$ cat config.mk
export PLATFORM = asap7
export DESIGN_NAME = line_write_buffer
export DESIGN_NICKNAME = d
export VERILOG_FILES = /design/src/rtl/line_write_buffer.sv
export SDC_FILE = /design/constraint.sdc
export NUM_CORES = 2
export LEC_CHECK = 0
export BUFFER_PORTS_ARGS = -buffer_cell BUFx2_ASAP7_75t_R
export CORE_ASPECT_RATIO = 2
export CORE_UTILIZATION = 35
export CORNER = WC
export CTS_CLUSTER_DIAMETER = 30
export CTS_CLUSTER_SIZE = 10
export DETAILED_ROUTE_END_ITERATION = 10
export SLEW_MARGIN = 25
export SYNTH_ARGS = -nofsm -noshare
export SYNTH_HDL_FRONTEND = slang
export SYNTH_SLANG_ARGS = --single-unit
$ cat constraint.sdc
# times in ps, capacitances in fF
create_clock -name clk -period 1700 [get_ports clk]
set_clock_uncertainty 10 [all_clocks]
set_input_delay 170 -clock clk [delete_from_list [all_inputs] [get_ports clk]]
set_output_delay 170 -clock clk [all_outputs]
set_load 3 [all_outputs]
$ cat src/rtl/line_write_buffer.sv
// line_write_buffer: DEPTH-entry FIFO of evicted 256-bit lines between the arbiter and the adaptor.
// Rev 1.0 -- read hits, write coalescing, idle-time draining.
`default_nettype none

module line_write_buffer #(
   parameter int DEPTH = 4
) (
   input  logic         clk,
   input  logic         reset_n,
   input  logic         up_read,
   input  logic         up_write,
   input  logic [31:0]  up_address,
   input  logic [255:0] up_wdata,
   output logic [255:0] up_rdata,
   output logic         up_resp,
   output logic         dn_read,
   output logic         dn_write,
   output logic [31:0]  dn_address,
   output logic [255:0] dn_wdata,
   input  logic [255:0] dn_rdata,
   input  logic         dn_resp
);

   localparam int PTR_W = (DEPTH > 1) ? $clog2(DEPTH) : 1;
   localparam int CNT_W = $clog2(DEPTH + 1);
   localparam logic [CNT_W-1:0] C_FULL = CNT_W'(DEPTH);

   typedef enum logic [1:0] {
      S_IDLE     = 2'd0,
      S_FWD_READ = 2'd1,
      S_DRAIN    = 2'd2,
      S_RESP     = 2'd3
   } state_t;

   state_t             state_q;
   logic [PTR_W-1:0]   head_q;
   logic [PTR_W-1:0]   tail_q;
   logic [CNT_W-1:0]   count_q;
   logic [DEPTH-1:0]   valid_q;
   logic [26:0]        tag_q  [DEPTH];
   logic [255:0]       data_q [DEPTH];
   logic [255:0]       up_rdata_q;
   logic               up_resp_q;
   logic               dn_read_q;
   logic               dn_write_q;
   logic [31:0]        dn_address_q;
   logic [255:0]       dn_wdata_q;

   logic               w_hit;
   logic [PTR_W-1:0]   w_hit_idx;
   logic               w_unused;

   // Coalescing keeps at most one valid entry per tag, so the match is unique.
   always_comb begin
      w_hit     = 1'b0;
      w_hit_idx = '0;
      for (int i = 0; i < DEPTH; i++) begin
         if (valid_q[i] && (tag_q[i] == up_address[31:5])) begin
            w_hit     = 1'b1;
            w_hit_idx = PTR_W'(i);
         end
      end
   end

   assign w_unused = ^up_address[4:0];

   always_ff @(posedge clk) begin
      if (!reset_n) begin
         state_q      <= S_IDLE;
         head_q       <= '0;
         tail_q       <= '0;
         count_q      <= '0;
         valid_q      <= '0;
         up_rdata_q   <= '0;
         up_resp_q    <= 1'b0;
         dn_read_q    <= 1'b0;
         dn_write_q   <= 1'b0;
         dn_address_q <= '0;
         dn_wdata_q   <= '0;
      end else begin
         up_resp_q <= 1'b0;
         case (state_q)
            S_IDLE: begin
               if (up_read) begin
                  if (w_hit) begin
                     up_rdata_q <= data_q[w_hit_idx];
                     up_resp_q  <= 1'b1;
                     state_q    <= S_RESP;
                  end else begin
                     dn_read_q    <= 1'b1;
                     dn_address_q <= {up_address[31:5], 5'b0};
                     state_q      <= S_FWD_READ;
                  end
               end else if (up_write) begin
                  if (w_hit) begin
                     data_q[w_hit_idx] <= up_wdata;
                     up_resp_q         <= 1'b1;
                     state_q           <= S_RESP;
                  end else if (count_q != C_FULL) begin
                     tag_q[tail_q]   <= up_address[31:5];
                     data_q[tail_q]  <= up_wdata;
                     valid_q[tail_q] <= 1'b1;
                     tail_q          <= tail_q + 1'b1;
                     count_q         <= count_q + 1'b1;
                     up_resp_q       <= 1'b1;
                     state_q         <= S_RESP;
                  end else begin
                     // Full: free the head first, the write is retried back in IDLE.
                     dn_write_q   <= 1'b1;
                     dn_address_q <= {tag_q[head_q], 5'b0};
                     dn_wdata_q   <= data_q[head_q];
                     state_q      <= S_DRAIN;
                  end
               end else if (count_q != '0) begin
                  dn_write_q   <= 1'b1;
                  dn_address_q <= {tag_q[head_q], 5'b0};
                  dn_wdata_q   <= data_q[head_q];
                  state_q      <= S_DRAIN;
               end
            end
            S_FWD_READ: begin
               if (dn_resp) begin
                  dn_read_q  <= 1'b0;
                  up_rdata_q <= dn_rdata;
                  up_resp_q  <= 1'b1;
                  state_q    <= S_RESP;
               end
            end
            S_DRAIN: begin
               if (dn_resp) begin
                  dn_write_q      <= 1'b0;
                  valid_q[head_q] <= 1'b0;
                  head_q          <= head_q + 1'b1;
                  count_q         <= count_q - 1'b1;
                  state_q         <= S_IDLE;
               end
            end
            default: begin
               state_q <= S_IDLE;
            end
         endcase
      end
   end

   assign up_rdata   = up_rdata_q;
   assign up_resp    = up_resp_q;
   assign dn_read    = dn_read_q;
   assign dn_write   = dn_write_q;
   assign dn_address = dn_address_q;
   assign dn_wdata   = dn_wdata_q;

endmodule

`default_nettype wire

==> key figures <==
Routing
  – DR DRC count: 0
  – DRT iter0 DRCs: 2143
  – Via/cell ratio: between 8 and 9
  – Drt pass-1 iters: 4
  – Routed WL: just under 50 mm
  – Avg WL per Cell: between 3 and 4 um
  – Post-route ant nets: 0
  – Vias: ~110k

Global routing
  – Global route overflow: 0
  – M2 Use GR: between 20% and 30%
  – Gr usage total: 12.81%
  – Pin count of the biggest net entering global routing: roughly 90
  – First-pass GRT wire length: 66.29 mm
  – Grt M4 use: 2.938%
  – Routing usage on M3: between 20% and 30%
  – Number of global-route vias before repair: ~100000
  – Most Crowded Layer GR: M3

Clock tree
  – Root buffer selected by CTS: BUFx24
  – Post-CTS Setup Repair Bufs: 0
  – Num CTS Buffers: around 190
  – CTS tree: done
  – CTS resizes: 0
  – CTS max path bufs: 4
  – Hold buffer count at CTS: approximately 760
  – Clk slew on worst S/H paths: ~17 ps
  – Worst-Skew Late Latency: between 150 and 200 ps
  – H-tree depth: 4
  – Clock Sinks: ~1700

Place
  – Placer Congestion: about 0.60
  – Port-buffer cells: between 1000 and 1500
  – DPL Wire Length: 31.67 mm

Worst setup path
  – Crit. End Element: flip-flop
  – Setup CP Type: reg -> reg
  – WP data arrival: roughly 1300 ps
  – Critical Path Fanout Max: 36
  – Worst EP required: 1841 ps
  – Startpoint types: flip-flop

Cells and area
  – # diodes: 0
  – Share of cells above drive strength 1: a little under two fifths
  – Area delta synth->final: 10.69%
  – Layout Utilization: approximately two fifths
  – Nets: approximately 13000

Synth
  – Register area share after synthesis: about a third
  – Post-synthesis adder-cell area fraction: 0%
  – Largest family of logic cells by synthesized area: compound AO/OA/AOI/OAI gates
  – Synthesized flop and latch total: 1689
  – Cells after synthesis: 11640
  – Compound-gate portion of the synthesized area: 34.56%
  – Post-Syn Area: around 1400 sq um
  – Yosys Warn Count: 1
  – Post-synthesis xor/xnor area fraction: 0.8455%
  – Top FF cell, synth: DFFHQNx1
  – Ys async rst share: 0%
  – Simple-Gate Fraction of Synth Area: approximately 15%
  – Cell variety after synth: 39
  – Syn Area/Cell: approximately 0.12 sq um

STA
  – Fmax achieved: between 800 and 900 MHz
  – Period Utilization, post-route: about two thirds
  – Crit path time final: ~1200 ps
  – RSZ-0062 raised after global routing: false
  – Final Max Slew Viols: 0
  – Worst Tran Pin Value: around 300 ps
  – Final hold vios: 0
  – Setup_tns: 0 ps
  – Rel. slew slack: roughly 5.6%
  – WHS: around 48 ps
  – Setup-failing EPs final: 0

Power
  – Switch share: 27.49%
  – Clock power frac: between 30% and 40%
  – P_sw: approximately 1.1 mW
  – Power Density: 2525 nW/um^2
  – Leakage: ~21000 nW
  – Gate power share: between 30 and 40%
  – Internal power: ~2.8 mW
  – Sequential share of power: between 30% and 40%
  – Maximum vdd drop: about 1.3 mV
  – Design Power: between 3 and 4 mW

Status
  – Status: finished clean

Floorplan
  – Core area: between 4000 and 5000 sq um
  – FP Rows: 332
  – Die height: ~92 um
  – Die area: between 4000 and 5000 sq um
  – Die width: about 47 um
  – # IOs: 1096
  – Starting Density: between 30% and 40%

Run
  – Total of max-cap violations: 0

Min path
  – Hold Crit Class: in -> reg
## final timing paths
path / slack [ps] / endpoint / cells past startpoint / startpoint
worst max register to register: 540 / data_q[0][70] / 12 / tag_q[3][8]
worst min register to register: 76 / data_q[0][143] / 1 / data_q[0][143]
worst min-delay path: 48 / data_q[0][132] / 4 / up_wdata[132]
worst max-delay path: 540 / data_q[0][70] / 12 / tag_q[3][8]
## power by group through the flow
stage	Combinational (mW)	Sequential, mW	Clock, mW
floorplan	1.00	1.45	0
global placement	1.16	1.47	0
detailed placement	1.16	1.47	0
CTS	1.20	1.45	1.31
global route	1.25	1.46	1.34
finish	1.20	1.45	1.30
## area by class of cell
class,instances,area [sq um]
well taps,831,24.23
inverters,1644,72.04
repair buffers,2149,175.0
clock buffers,202,85.44
tie cells,5,0.2187
multi-input cells,6464,711.7
flip-flops and latches,1689,492.6
clock inverters,7,2.187
fillers,19140,2459
## metrics by stage
step	cell area [sq um]	std cells	setup slack, ps
after floorplan	1413	11640	885.8
after global placement	1405	11960	369.7
after detailed placement	1408	11980	402.1
after CTS	1551	12940	526.4
after global routing	1563	12990	511.6
final	1563	12990	540.0
## flip-flops by register name (all words and copies together), names as in the netlist, 2 cells and up, named ones only
signal and flops:
count_q 3, data_q 1024, dn_address 27, dn_wdata 256, head_q 2, state_q 2
tag_q 108, tail_q 2, up_rdata 256, valid_q 4
## critical path, cell delays in order, from the launching register on
cell      delay, ps
DFFHQNx1         87
XNOR2x2          64
OR4x1            60
OR5x1           100
OR4x2           138
AND3x2          110
OR4x1            76
BUFx5            78
AO21x2           93
BUFx6f           48
BUFx5            76
BUFx2            95
AOI21x1          30
## cell usage after synthesis (3+ instances only)
master	n	share of area (%)
XOR2x2	21	0.24
AO22x1	340	3.2
NAND3x1	5	0.057
NOR3x1	3	0.034
AOI211x1	257	3.2
AO21x1	789	4.9
BUFx4f	20	0.17
NAND2x1	864	5.4
BUFx3	63	0.39
DFFHQNx1	1689	35
AND2x2	380	2.4
AO221x1	4	0.041
OA211x2	730	6.0
AO32x1	441	3.6
AND4x1	10	0.072
AO211x2	256	4.2
OR3x1	275	1.7
BUFx2	1754	9.1
INVx1	1644	5.1
AND3x1	46	0.28
OAI22x1	11	0.11
OR4x1	289	2.1
OR5x1	10	0.083
AOI21x1	263	2.2
XNOR2x2	48	0.55
XNOR2x1	5	0.062
OR2x2	133	0.82
NOR2x1	336	2.1
BUFx6f	4	0.041
OA21x2	675	4.9
OAI21x1	262	2.2
## per-layer routing
| layer | vias to the layer above | routed length [um] |
|---|---|---|
| M7 | - | 123 |
| M6 | 20 | 34 |
| M5 | 20 | 1922 |
| M4 | 1201 | 4463 |
| M3 | 7588 | 25470 |
| M2 | 62870 | 16180 |
| M1 | 39940 | - |
## kinds of logic after synthesis
group | after synthesis
buf+inv | 3485
compound gates | 4034
simple gates | 2356
xor+xnor | 74
other cells | 1
flops | 1689
## placed cells by master, fill, tap and decap left out, drive strengths merged, types with 10 or more instances in the layout
cell type  Yosys  final
AND2         380    380
AND3          47     47
AND4          10     10
AO21         789    789
AO211        256    256
AO22         340    340
AO32         441    441
AOI21        263    263
AOI211       257    257
BUF         1841   2351
DFFHQN      1689   1689
INV         1644   1647
NAND2        866    866
NOR2         336    336
OA21         675    675
OA211        730    730
OAI21        262    262
OAI22         11     11
OR2          133    133
OR3          275    275
OR4          289    289
OR5           10     10
XNOR2         53     53
XOR2          21     21
Note: power is estimated with default switching activity, not from simulation.
